--- config.mk ---
export PLATFORM = asap7
export DESIGN_NAME = obf_key_loader
export DESIGN_NICKNAME = d
export VERILOG_FILES = /design/src/rtl/obf_key_pkg.sv /design/src/rtl/obf_key_timer.sv /design/src/rtl/obf_key_loader.sv
export SDC_FILE = /design/constraint.sdc
export NUM_CORES = 1
export LEC_CHECK = 0
export ABC_AREA = 1
export BUFFER_PORTS_ARGS = -buffer_cell BUFx2_ASAP7_75t_R
export CAP_MARGIN = 20
export CORE_MARGIN = 1
export CORE_UTILIZATION = 37
export CORNER = BC
export CTS_CLUSTER_SIZE = 14
export DETAILED_ROUTE_END_ITERATION = 7
export GPL_TIMING_DRIVEN = 0
export MAX_ROUTING_LAYER = M5
export PLACE_DENSITY = 0.66
export SLEW_MARGIN = 20
export SYNTH_ARGS = -nofsm -noshare
export SYNTH_HDL_FRONTEND = slang
export SYNTH_HIERARCHICAL = 1
export SYNTH_MINIMUM_KEEP_SIZE = 0
export SYNTH_SLANG_ARGS = --single-unit
--- constraint.sdc ---
# times in ps, capacitances in fF
create_clock -name CK -period 780 [get_ports CK]
set_input_delay 78 -clock CK [delete_from_list [all_inputs] [get_ports CK]]
set_output_delay 78 -clock CK [all_outputs]
set_load 1 [all_outputs]
--- src/rtl/obf_key_pkg.sv ---
// Shared types and default sizing for the obfuscation key loader.
package obf_key_pkg;

  localparam int unsigned KeyWDefault    = 2;
  localparam int unsigned TimeoutDefault = 16;

  typedef enum logic [2:0] {
    StIdle,
    StShift,
    StParity,
    StCommit,
    StError
  } key_state_e;

endpackage

--- src/rtl/obf_key_timer.sv ---
// Idle-cycle watchdog: clear has priority over increment. The expire flag fires on the
// increment that would bring the count to TIMEOUT.
module obf_key_timer #(
  parameter int unsigned TIMEOUT = 16
) (
  input  logic clk,
  input  logic rst_n,
  input  logic clear,
  input  logic incr,
  output logic expire
);

  localparam int unsigned CntW = $clog2(TIMEOUT + 1);

  logic [CntW-1:0] count_q, count_d;

  always_comb begin
    count_d = count_q;
    expire  = 1'b0;
    if (clear) begin
      count_d = '0;
    end else if (incr) begin
      count_d = count_q + CntW'(1);
      expire  = (count_q == CntW'(TIMEOUT - 1));
    end
  end

  always_ff @(posedge clk or negedge rst_n) begin
    if (!rst_n) begin
      count_q <= '0;
    end else begin
      count_q <= count_d;
    end
  end

endmodule

--- src/rtl/obf_key_loader.sv ---
// Serial key loader for a logic-locked core: shifts in KEY_W bits plus an even-parity
// bit, then commits the key to D, or clears D and flags KEY_ERR on parity error/timeout.
module obf_key_loader
  import obf_key_pkg::*;
#(
  parameter int unsigned KEY_W   = KeyWDefault,
  parameter int unsigned TIMEOUT = TimeoutDefault
) (
  input  logic             CK,
  input  logic             RST_N,
  input  logic             LOAD_START,
  input  logic             KEY_IN_VALID,
  input  logic             KEY_IN_BIT,
  output logic             KEY_IN_READY,
  output logic [KEY_W-1:0] D,
  output logic             KEY_VALID,
  output logic             KEY_ERR,
  output logic             BUSY
);

  localparam int unsigned CntW = (KEY_W > 1) ? $clog2(KEY_W) : 1;

  key_state_e      state_q, state_d;
  logic [KEY_W-1:0] shadow_q, shadow_d;
  logic [KEY_W-1:0] d_q, d_d;
  logic [CntW-1:0]  bit_cnt_q, bit_cnt_d;
  logic             key_valid_q, key_valid_d;
  logic             key_err_q, key_err_d;

  logic in_load;
  logic accept;
  logic restart;
  logic timer_clear;
  logic timer_incr;
  logic timer_expire;

  obf_key_timer #(
    .TIMEOUT(TIMEOUT)
  ) u_timer (
    .clk   (CK),
    .rst_n (RST_N),
    .clear (timer_clear),
    .incr  (timer_incr),
    .expire(timer_expire)
  );

  always_comb begin
    state_d     = state_q;
    shadow_d    = shadow_q;
    bit_cnt_d   = bit_cnt_q;
    d_d         = d_q;
    key_valid_d = key_valid_q;
    key_err_d   = key_err_q;

    in_load      = (state_q == StShift) || (state_q == StParity);
    KEY_IN_READY = in_load;
    BUSY         = in_load || (state_q == StCommit);
    accept       = in_load && KEY_IN_VALID;
    restart      = LOAD_START && (state_q != StCommit);
    timer_clear  = restart || accept || !in_load;
    timer_incr   = in_load && !accept;

    if (restart) begin
      // Restart wins over a coincident bit or timeout; the bit is dropped.
      state_d     = StShift;
      shadow_d    = '0;
      bit_cnt_d   = '0;
      key_valid_d = 1'b0;
      key_err_d   = 1'b0;
    end else begin
      unique case (state_q)
        StShift: begin
          if (accept) begin
            shadow_d[bit_cnt_q] = KEY_IN_BIT;
            bit_cnt_d           = bit_cnt_q + CntW'(1);
            if (bit_cnt_q == CntW'(KEY_W - 1)) begin
              state_d = StParity;
            end
          end else if (timer_expire) begin
            state_d     = StError;
            d_d         = '0;
            key_valid_d = 1'b0;
            key_err_d   = 1'b1;
          end
        end
        StParity: begin
          if (accept && (KEY_IN_BIT == ^shadow_q)) begin
            state_d = StCommit;
          end else if (accept || timer_expire) begin
            state_d     = StError;
            d_d         = '0;
            key_valid_d = 1'b0;
            key_err_d   = 1'b1;
          end
        end
        StCommit: begin
          state_d     = StIdle;
          d_d         = shadow_q;
          key_valid_d = 1'b1;
        end
        default: begin
          state_d = state_q;
        end
      endcase
    end
  end

  always_ff @(posedge CK or negedge RST_N) begin
    if (!RST_N) begin
      state_q <= StIdle;
    end else begin
      state_q <= state_d;
    end
  end

  always_ff @(posedge CK or negedge RST_N) begin
    if (!RST_N) begin
      shadow_q    <= '0;
      bit_cnt_q   <= '0;
      d_q         <= '0;
      key_valid_q <= 1'b0;
      key_err_q   <= 1'b0;
    end else begin
      shadow_q    <= shadow_d;
      bit_cnt_q   <= bit_cnt_d;
      d_q         <= d_d;
      key_valid_q <= key_valid_d;
      key_err_q   <= key_err_d;
    end
  end

  assign D         = d_q;
  assign KEY_VALID = key_valid_q;
  assign KEY_ERR   = key_err_q;

endmodule

==> results of run 1 <==
[stage by stage]
step,std cells,util (%),total power [µW]
after CTS,199,45.2,160
after floorplan,137,-,129
after detailed placement,195,44.5,144
after global routing,199,45.2,166
after global placement,195,44.5,143
final,199,45.2,159
[power groups by stage]
stage	sequential [µW]	combinational (µW)	clock [µW]
5_1_grt	44.9	104	17.3
4_1_cts	44.4	99.4	16.6
6_report	44.3	98.8	16.4
2_1_floorplan	44.3	84.9	0
3_5_place_dp	45.0	99.3	0
3_3_place_gp	44.7	98.6	0
[cell families (layout without fill, tap and decap cells)]
group           after synthesis  after routing  synth area share, %
xor+xnor                      2              2                 1.99
compound gates               30             30                 19.8
flops                        15             15                 35.2
buf+inv                      22             36                 7.67
other cells                   2             15                0.542
simple gates                 53             53                 34.8
[critical path: cells and delay by family (launching register included)]
| family | cells | cell delay, ps |
|---|---|---|
| AOI/OAI and AO/OA | 2 | 36 |
| buffers and inverters | 3 | 38 |
| DFF | 1 | 69 |
| and+or+nand+nor | 11 | 155 |
[worst max path at each step]
stage	startpoint	end	slack, ps	depth (start not counted)
finish	state_q[0]$_DFFE_PN0P_	state_q[0]$_DFFE_PN0P_	466	16
global route	state_q[0]$_DFFE_PN0P_	state_q[2]$_DFFE_PN0P_	453	16
CTS	state_q[0]$_DFFE_PN0P_	state_q[0]$_DFFE_PN0P_	466	16
detailed placement	state_q[0]$_DFFE_PN0P_	state_q[0]$_DFFE_PN0P_	469	16
global placement	state_q[0]$_DFFE_PN0P_	state_q[2]$_DFFE_PN0P_	473	16
floorplan	state_q[0]$_DFFE_PN0P_	state_q[2]$_DFFE_PN0P_	490	16
[per-layer routing]
metal	global-route usage [%]	vias up	share of wire, %
M5	1.55	0	2.0
M1	-	427	-
M7	-	-	0
M6	-	0	0
M4	1.26	9	5.5
M3	9.45	35	51
M2	9.92	579	41
[layout make-up]
class                           count  area [µm²]  area share (%)
Sequential cell                    15        5.69            29.7
Buffer                              1       0.146           0.762
Multi-Input combinational cell     85        9.14            47.8
Clock buffer                        4       0.292            1.52
Timing Repair Buffer               10       0.729            3.81
Tap cell                           48        1.40            7.31
Tie cell                           15       0.656            3.43
Inverter                           21        1.09            5.71
[flip-flops by register name (all words and copies together) (netlist names)]
register         flops
u_timer/count_q      5
state_q              3
D                    2
shadow_q             2
KEY_ERR              1
KEY_VALID            1
bit_cnt_q            1
[cells in the final DEF (no fill, tap or decap), types with 2 or more instances in the layout]
cell type	instances
AND2x2	3
AND3x1	5
AO21x1	9
AOI21x1	6
BUFx2	14
DFFASRHQNx1	15
INVx1	14
INVx2	4
INVx4	2
NAND2x1	18
NAND2x2	4
NAND3x2	2
NOR2x1	14
NOR2x2	3
OA21x2	4
OAI21x1	10
TIEHIx1	15
XOR2x2	2
==> summary.md, run 1 <==
| Metric | Value |
|---|---|
| Router iterations before antenna repair | 2 |
| M2 wire length | around 100 µm |
| CTS tree | built |
| Worst VDD drop | 1.29 mV |
| Initial Util | approximately two fifths |
| Clock latency on the worst-skew pair | 32 ps |
| HPWL after detailed placement | 215 µm |
| Share of cells above drive strength 1 | 27.2% |
| Clock root cell | BUFx2 |
| Reg2reg end | state_q[0]$_DFFE_PN0P_ |
| Core area | between 40 and 50 µm² |
| FMAX | 3180 MHz |
| Via count | 1,050 |
| Total track usage | 5.97% |
| Synthesized flop and latch total | 15 |
| Worst-case reg-to-reg path depth | 16 |
| Clock sink count | 15 |
| Congestion Overflow GR | 0 |
| Hold_buf cts | 0 |
| Status | completed |
| Routed wl M4 | 14 µm |
| Initial DRC Count | 15 |
| Crit path capture type | flip-flop |
| CP arrival | 335 ps |
| Worst-Margin Slew | 65.2 ps |
| Buffers on Ports | 10 |
| Number of remaining DRC errors | 0 |
| Hold path startpoint | u_timer/count_q[4]$_DFFE_PN0P_ |
| Setup tns final | 0 ps |
| Asr flop ratio synth | 100% |
| Combinational share of power | 61.9% |
| Cells on Worst Hold Path | 1 |
| Post-CTS setup buffer count | 0 |
| CP max FO | 6 |
| Pwr/cell area | 8330 nW/µm² |
| Max Buffers Root-to-Sink | 2 |
| Max_cap viols | 0 |
| Cells after synthesis | 124 |
| Reg-to-reg critical path startpoint | state_q[0]$_DFFE_PN0P_ |
| Top-count cell post-synth | NAND2x1 |
| CP startpoint kind | flip-flop |
| Reg clk slew, reported paths | slightly above 20 ps |
| CTS HTree Levels | 1 |
| Final setup fails | 0 |
| Sequential share of power | 27.8% |
| First-pass GRT wire length | 442 µm |
| Wire length on M3 | about 130 µm |
| Int Pwr | 80.0 µW |
| Leak Pwr | 0.00943 µW |
| Switch share | 49.9% |
| Switching power | 79.5 µW |
| Hold Path Class | reg -> reg |
| Final setup margin | 466 ps |
| Synth warnings | 33 |
| Slowest stage delay, CP | between 60 and 70 ps |
| Post-Route WL | approximately 260 µm |
| Reg2Reg Setup Slack | 466 ps |
| Max-slew violation count | 0 |
| Vias in the first global route | 1,068 |
| Syn Std Cell Area | 16.2 µm² |
| Row cnt | 24 |
| Netlist cell types | 24 |
| Clk pwr share | a little over 10% |
| Post-place instance area | between 15 and 20 µm² |
| Slowest CP cell | DFFASRHQNx1 |
| Detail Route Antenna Nets | 0 |
| Final std cell area, no fill | 19.1 µm² |
| Area leader, netlist | DFFASRHQNx1 |
| Nets@finish | around 160 |
| RSZ-0062 raised after global routing | false |
| Die extent in y | 8.61 µm |
| Most common library cells after synthesis | NAND2x1, DFFASRHQNx1, INVx1, NOR2x1, OAI21x1 |
| # fillers | roughly 230 |
| Via/cell ratio | 5.28 |
| Routability cong. | between 0.5 and 0.6 |
| Synth top area share | 35.2% |
| Hold endpoint | u_timer/count_q[4]$_DFFE_PN0P_ |
| Pin count of the biggest net entering global routing | 16 |
| # IOs | 11 |
| Die X | between 8 and 9 µm |
| Post_cts resized | 0 |
| CTS Buf Count | 3 |
| Die area | 74.1 µm² |
| Antenna diodes | 0 |
| Seq/Total Area, Yosys | 35.2% |
| Cells along the critical path | INVx3, NAND3x2, NAND2x2, AND2x2, NAND2x1, INVx2, NAND2x2, NOR2x2, NAND2x2, INVx2, NOR2x1, NAND2x1, NOR2x1, AOI21x1, AO21x1, NAND2x1 |
| Mean area per synthesized cell | 0.130 µm² |
| CP Class | reg -> reg |
| Final Hold Viols | 0 |
| Period minus WS final | 314 ps |
| Area delta synth->final | 18.5% |
| Largest cells by area after synthesis | DFFASRHQNx1, NAND2x1, NOR2x1, OAI21x1, AO21x1 |
| Worst hold margin | 38.1 ps |
| Period Utilization, post-route | about 40% |
| Setup WS pre-CTS | roughly 470 ps |
| Clk_skew | 2.37 ps |
| Slew margin rel. | 79.6% |
| Worst Path Required | 801 ps |
| Wirelength per Cell | ~1.3 µm |
| Ys flop type | DFFASRHQNx1 |
No activity file was read; power rests on OpenSTA's default activity.
==> run 2: changes to the inputs <==
==> constraint.sdc (replaced) <==
# times in ps, capacitances in fF
create_clock -name CK -period 319 [get_ports CK]
set_input_delay 31.9 -clock CK [delete_from_list [all_inputs] [get_ports CK]]
set_output_delay 31.9 -clock CK [all_outputs]
set_load 1 [all_outputs]
==> summary.md, run 2 (synthesized netlist as in run 1, its figures left out) <==
| Metric | Value |
|---|---|
| Status | completed |
| Final Hold Viols | 0 |
| Routed wl M4 | between 10 and 15 µm |
| Slowest CP cell | DFFASRHQNx1 |
| Final setup fails | 0 |
| Wirelength per Cell | 1.27 µm |
| Buffers on Ports | 10 |
| Final setup margin | 21.4 ps |
| Worst VDD drop | about 3 mV |
| Clk_skew | 2.18 ps |
| Cells along the critical path | BUFx3, NAND3x2, NAND2x2, AND2x2, NAND2x1, INVx2, NAND2x2, NOR2x2, NAND2x2, INVx2, NOR2x1, NAND2x1, NOR2x1, AOI21x1, AO21x1, NAND2x1 |
| CTS tree | built |
| Post-Route WL | 257 µm |
| CTS Buf Count | 3 |
| CP startpoint kind | flip-flop |
| Slew margin rel. | a little over four fifths |
| Setup WS pre-CTS | 8.37 ps |
| Hold_buf cts | 0 |
| CTS HTree Levels | 1 |
| Initial Util | 38.2% |
| Reg clk slew, reported paths | 20 ps |
| Clock latency on the worst-skew pair | 32 ps |
| Share of cells above drive strength 1 | 29.0% |
| Routability cong. | 0.525 |
| Reg with most FFs | u_timer/count_q |
| CP arrival | 318 ps |
| Crit path capture type | flip-flop |
| PnR Total Power | approximately 400 µW |
| HPWL after detailed placement | 215 µm |
| Total track usage | under 10% |
| M2 wire length | 105 µm |
| Footprint of the multi-input gates | 9.14 µm² |
| Router iterations before antenna repair | 2 |
| Die extent in y | 8.61 µm |
| Reg area | 5.69 µm² |
| Worst-Margin Slew | 53.3 ps |
| Vias in the first global route | 1,068 |
| Clock sink count | 15 |
| FMAX | 3360 MHz |
| Slowest stage delay, CP | around 51 ps |
| Clock root cell | BUFx2 |
| Via/cell ratio | 5.21 |
| CP Class | reg -> reg |
| Commonest cells after routing, fill and taps aside | NAND2x1, DFFASRHQNx1, TIEHIx1 |
| Congestion Overflow GR | 0 |
| Antenna diodes | 0 |
| Max Buffers Root-to-Sink | 2 |
| Pin count of the biggest net entering global routing | 16 |
| Initial DRC Count | 13 |
| Die area | 74.1 µm² |
| Hold Path Class | in -> async |
| Nets@finish | 161 |
| # IOs | 11 |
| Setup tns final | 0 ps |
| Post_cts resized | 0 |
| Row cnt | 24 |
| Top Layer Used | M5 |
| Worst Path Required | ~340 ps |
| Number of remaining DRC errors | 0 |
| Die X | 8.61 µm |
| Max_cap viols | 0 |
| Wire length on M3 | 133 µm |
| Biggest registers after layout | u_timer/count_q (5), state_q (3) |
| Period Utilization, post-route | 93.3% |
| RSZ-0062 raised after global routing | false |
| Most common cell after layout, fill and taps aside | NAND2x1 |
| CP max FO | 6 |
| Largest register FFs | 5 |
| Pwr/cell area | just over 20,000 nW/µm² |
| Area delta synth->final | 21.0% |
| First-pass GRT wire length | approximately 440 µm |
| Period minus WS final | 298 ps |
| Post-CTS setup buffer count | 0 |
| Core area | 42.3 µm² |
| Detail Route Antenna Nets | 0 |
| Via count | approximately 1,100 |
| Max-slew violation count | 0 |
| Worst hold margin | 3.03 ps |
| Leak Pwr | 0.00979 µW |
| # fillers | 237 |
## run 2: changes by cell type in the layout (fill, tap and decap cells not counted), sizes merged
cell | previous run | this run
BUF | 15 | 19
## run 2: worst paths after layout
path | start | end | slack (ps) | depth (start not counted)
worst min-delay path | RST_N | state_q[2]$_DFFE_PN0P_ | 3 | 1
worst min register to register | u_timer/count_q[4]$_DFFE_PN0P_ | u_timer/count_q[4]$_DFFE_PN0P_ | 38 | 1
worst max-delay path | state_q[1]$_DFFE_PN0P_ | state_q[0]$_DFFE_PN0P_ | 21 | 16
worst max register to register | state_q[1]$_DFFE_PN0P_ | state_q[0]$_DFFE_PN0P_ | 21 | 16
max in group asynchronous | RST_N | bit_cnt_q$_DFFE_PN0P_ | 303 | 1
min in group CK | KEY_IN_BIT | shadow_q[0]$_DFFE_PN0P_ | 15 | 2
## run 2: layout make-up
| type | instances | area share [%] |
|---|---|---|
| inverter | 21 | 5.59 |
| multi-input combinational | 85 | 46.8 |
| sequential | 15 | 29.1 |
| timing repair buffer | 14 | 5.82 |
| tap | 48 | 7.16 |
| buffer | 1 | 0.746 |
| tie | 15 | 3.36 |
| clock buffer | 4 | 1.49 |
## run 2: critical path: cells and delay by family, from the launching register on
| family | cells | cell delay [ps] |
|---|---|---|
| compound gates | 2 | 36 |
| flops | 1 | 51 |
| buf+inv | 3 | 41 |
| simple gates | 11 | 153 |
## run 2: power by group
| group | internal, µW | total [µW] | switching, µW |
|---|---|---|---|
| clock | 16.7 | 39.7 | 23.0 |
| combinational | 108 | 267 | 159 |
| sequential | 84.4 | 99.7 | 15.2 |
| total | 209 | 406 | 197 |
## run 2: layer usage
metal | GRT usage, % | up-vias
M1 | - | 435
M2 | 9.92 | 581
M3 | 9.45 | 33
M4 | 1.26 | 9
M5 | 1.55 | 0
M6 | - | 0
M7 | - | -
## run 2: metrics by stage
| stage | utilization (%) | cells | area [µm²] |
|---|---|---|---|
| after CTS | 45.2 | 199 | 19.1 |
| final | 46.2 | 203 | 19.6 |
| after floorplan | - | 137 | 16.7 |
| after global routing | 46.2 | 203 | 19.6 |
| after detailed placement | 44.5 | 195 | 18.9 |
| after global placement | 44.5 | 195 | 18.9 |
==> run 3: changes to the inputs <==
--- a/config.mk
+++ b/config.mk
@@ -6,16 +6,15 @@
 export NUM_CORES = 1
 export LEC_CHECK = 0
 export ABC_AREA = 1
-export BUFFER_PORTS_ARGS = -buffer_cell BUFx2_ASAP7_75t_R
 export CAP_MARGIN = 20
 export CORE_MARGIN = 1
 export CORE_UTILIZATION = 37
 export CORNER = BC
 export CTS_CLUSTER_SIZE = 14
 export DETAILED_ROUTE_END_ITERATION = 7
+export DONT_BUFFER_PORTS = 1
 export GPL_TIMING_DRIVEN = 0
 export MAX_ROUTING_LAYER = M5
-export PLACE_DENSITY = 0.66
 export SLEW_MARGIN = 20
 export SYNTH_ARGS = -nofsm -noshare
 export SYNTH_HDL_FRONTEND = slang
==> summary.md, run 3 (synthesized netlist as in run 1, its figures left out) <==
| Metric | Value |
|---|---|
| Status | completed |
| Wirelength per Cell | approximately 1.2 µm |
| Crit path capture type | flip-flop |
| Row cnt | 24 |
| Max_cap viols | 0 |
| Via count | 988 |
| Area delta synth->final | 17.4% |
| Final core occ | 44.8% |
| Initial Util | 38.2% |
| Die area | 74.1 µm² |
| Antenna diodes | 0 |
| Slew margin rel. | 84.3% |
| Leak Pwr | around 0.0094 µW |
| Die X | 8.61 µm |
| M2 wire length | a little over 100 µm |
| CTS HTree Levels | 1 |
| Max-slew violation count | 0 |
| # IOs | 11 |
| Reg with most FFs | u_timer/count_q |
| Largest register FFs | 5 |
| Clk_skew | ~2.5 ps |
| Reg2Reg Setup Slack | 22 ps |
| CTS tree | built |
| Period minus WS final | 297 ps |
| Worst hold margin | 3.14 ps |
| FMAX | between 3000 and 4000 MHz |
| Biggest registers after layout | u_timer/count_q (5), state_q (3) |
| Slowest stage delay, CP | 51 ps |
| Setup tns final | 0 ps |
| Number of remaining DRC errors | 0 |
| Worst-Margin Slew | between 50 and 60 ps |
| Clock latency on the worst-skew pair | 32 ps |
| Commonest cells after routing, fill and taps aside | NAND2x1, DFFASRHQNx1, TIEHIx1 |
| Post-Route WL | 243 µm |
| Placed cell count | 185 |
| Via/cell ratio | 5.07 |
| Routed wl M4 | 14 µm |
| Buffers on Ports | 0 |
| CP startpoint kind | flip-flop |
| Router iterations before antenna repair | 2 |
| Final Hold Viols | 0 |
| Post_cts resized | 0 |
| Share of cells above drive strength 1 | 25.2% |
| PnR Total Power | 389 µW |
| Clock root cell | BUFx2 |
| Initial DRC Count | 9 |
| Pwr/cell area | 20,500 nW/µm² |
| Core area | 42.3 µm² |
| Worst Path Required | roughly 340 ps |
| Reg-to-reg critical path startpoint | state_q[1]$_DFFE_PN0P_ |
| CTS Buf Count | 3 |
| CP Class | reg -> reg |
| CP max FO | 6 |
| Total track usage | 5.73% |
| Cells along the critical path | BUFx3, NAND3x2, NAND2x2, AND2x2, NAND2x1, INVx2, NAND2x2, NOR2x2, NAND2x2, INVx2, NOR2x1, NAND2x1, NOR2x1, AOI21x1, AO21x1, NAND2x1 |
| Worst VDD drop | 2.63 mV |
| CP arrival | around 320 ps |
| Routability cong. | 0.509 |
| Clock sink count | 15 |
| Pin count of the biggest net entering global routing | 16 |
| Hold Path Class | in -> async |
| Wire length on M3 | 118 µm |
| Most common cell after layout, fill and taps aside | NAND2x1 |
| Max Buffers Root-to-Sink | 2 |
| Final non-filler cell total | 195 |
| Reg clk slew, reported paths | 20 ps |
| Die extent in y | 8.61 µm |
| Reg2reg end | state_q[2]$_DFFE_PN0P_ |
| Vias in the first global route | 946 |
| Worst-case reg-to-reg path depth | 16 |
| HPWL after detailed placement | 206 µm |
| First-pass GRT wire length | approximately 420 µm |
| Detail Route Antenna Nets | 0 |
| Final setup fails | 0 |
| Slowest CP cell | DFFASRHQNx1 |
| Period Utilization, post-route | 93.2% |
| Congestion Overflow GR | 0 |
| Nets@finish | between 150 and 200 |
| RSZ-0062 raised after global routing | false |
run 3: changes by cell type in the layout (fill, tap and decap cells not counted):
cell / change
BUFx2: -8
run 3: worst max path at each step:
stage,slack (ps),from,endpoint,cells after the start
detailed placement,8,state_q[0]$_DFFE_PN0P_,state_q[0]$_DFFE_PN0P_,16
floorplan,29,state_q[0]$_DFFE_PN0P_,state_q[2]$_DFFE_PN0P_,16
global route,8,state_q[1]$_DFFE_PN0P_,state_q[2]$_DFFE_PN0P_,16
global placement,10,state_q[0]$_DFFE_PN0P_,state_q[2]$_DFFE_PN0P_,16
finish,22,state_q[1]$_DFFE_PN0P_,state_q[2]$_DFFE_PN0P_,16
CTS,5,state_q[0]$_DFFE_PN0P_,state_q[2]$_DFFE_PN0P_,16
run 3: routing by layer:
metal	vias to the layer above	GRT usage, %	part of all wire [%]
M4	8	1.48	5.8
M2	535	9.47	42
M1	419	-	-
M6	0	-	0
M3	26	8.57	49
M7	-	-	0
M5	0	1.95	3.7
run 3: stage by stage:
step / cell area [µm²] / setup slack (ps)
finish: 19.0 / 21.7
global placement: 18.1 / 9.79
global route: 19.0 / 8.26
CTS: 18.5 / 4.91
detailed placement: 18.1 / 7.61
floorplan: 16.7 / 29.0
run 3: layout make-up:
cell class              count  area (µm²)
clock buffers               4       0.292
plain buffers               1       0.146
tie cells                  15       0.656
well taps                  48        1.40
fillers                   234        23.4
multi-input cells          85        9.14
repair buffers              6       0.554
inverters                  21        1.09
flip-flops and latches     15        5.69
run 3: report_power, final:
part	total [µW]	switching (µW)	internal, µW
Combinational	250	154	95.8
Clock	39.5	22.8	16.7
Sequential	99.3	14.8	84.5
Total	389	192	197
run 3: timing repair:
item / 4_1_cts / 5_1_grt
setup endpoints to repair: 0 / 5
hold endpoints to repair: 15 / 1
hold buffers: 1 / 1
setup buffers: 0 / 4
run 3: worst max-delay path, delay by kind of cell (launching register included):
family,cells,cell delay [ps]
buffers and inverters,3,41
and+or+nand+nor,11,154
AOI/OAI and AO/OA,2,35
DFF,1,51
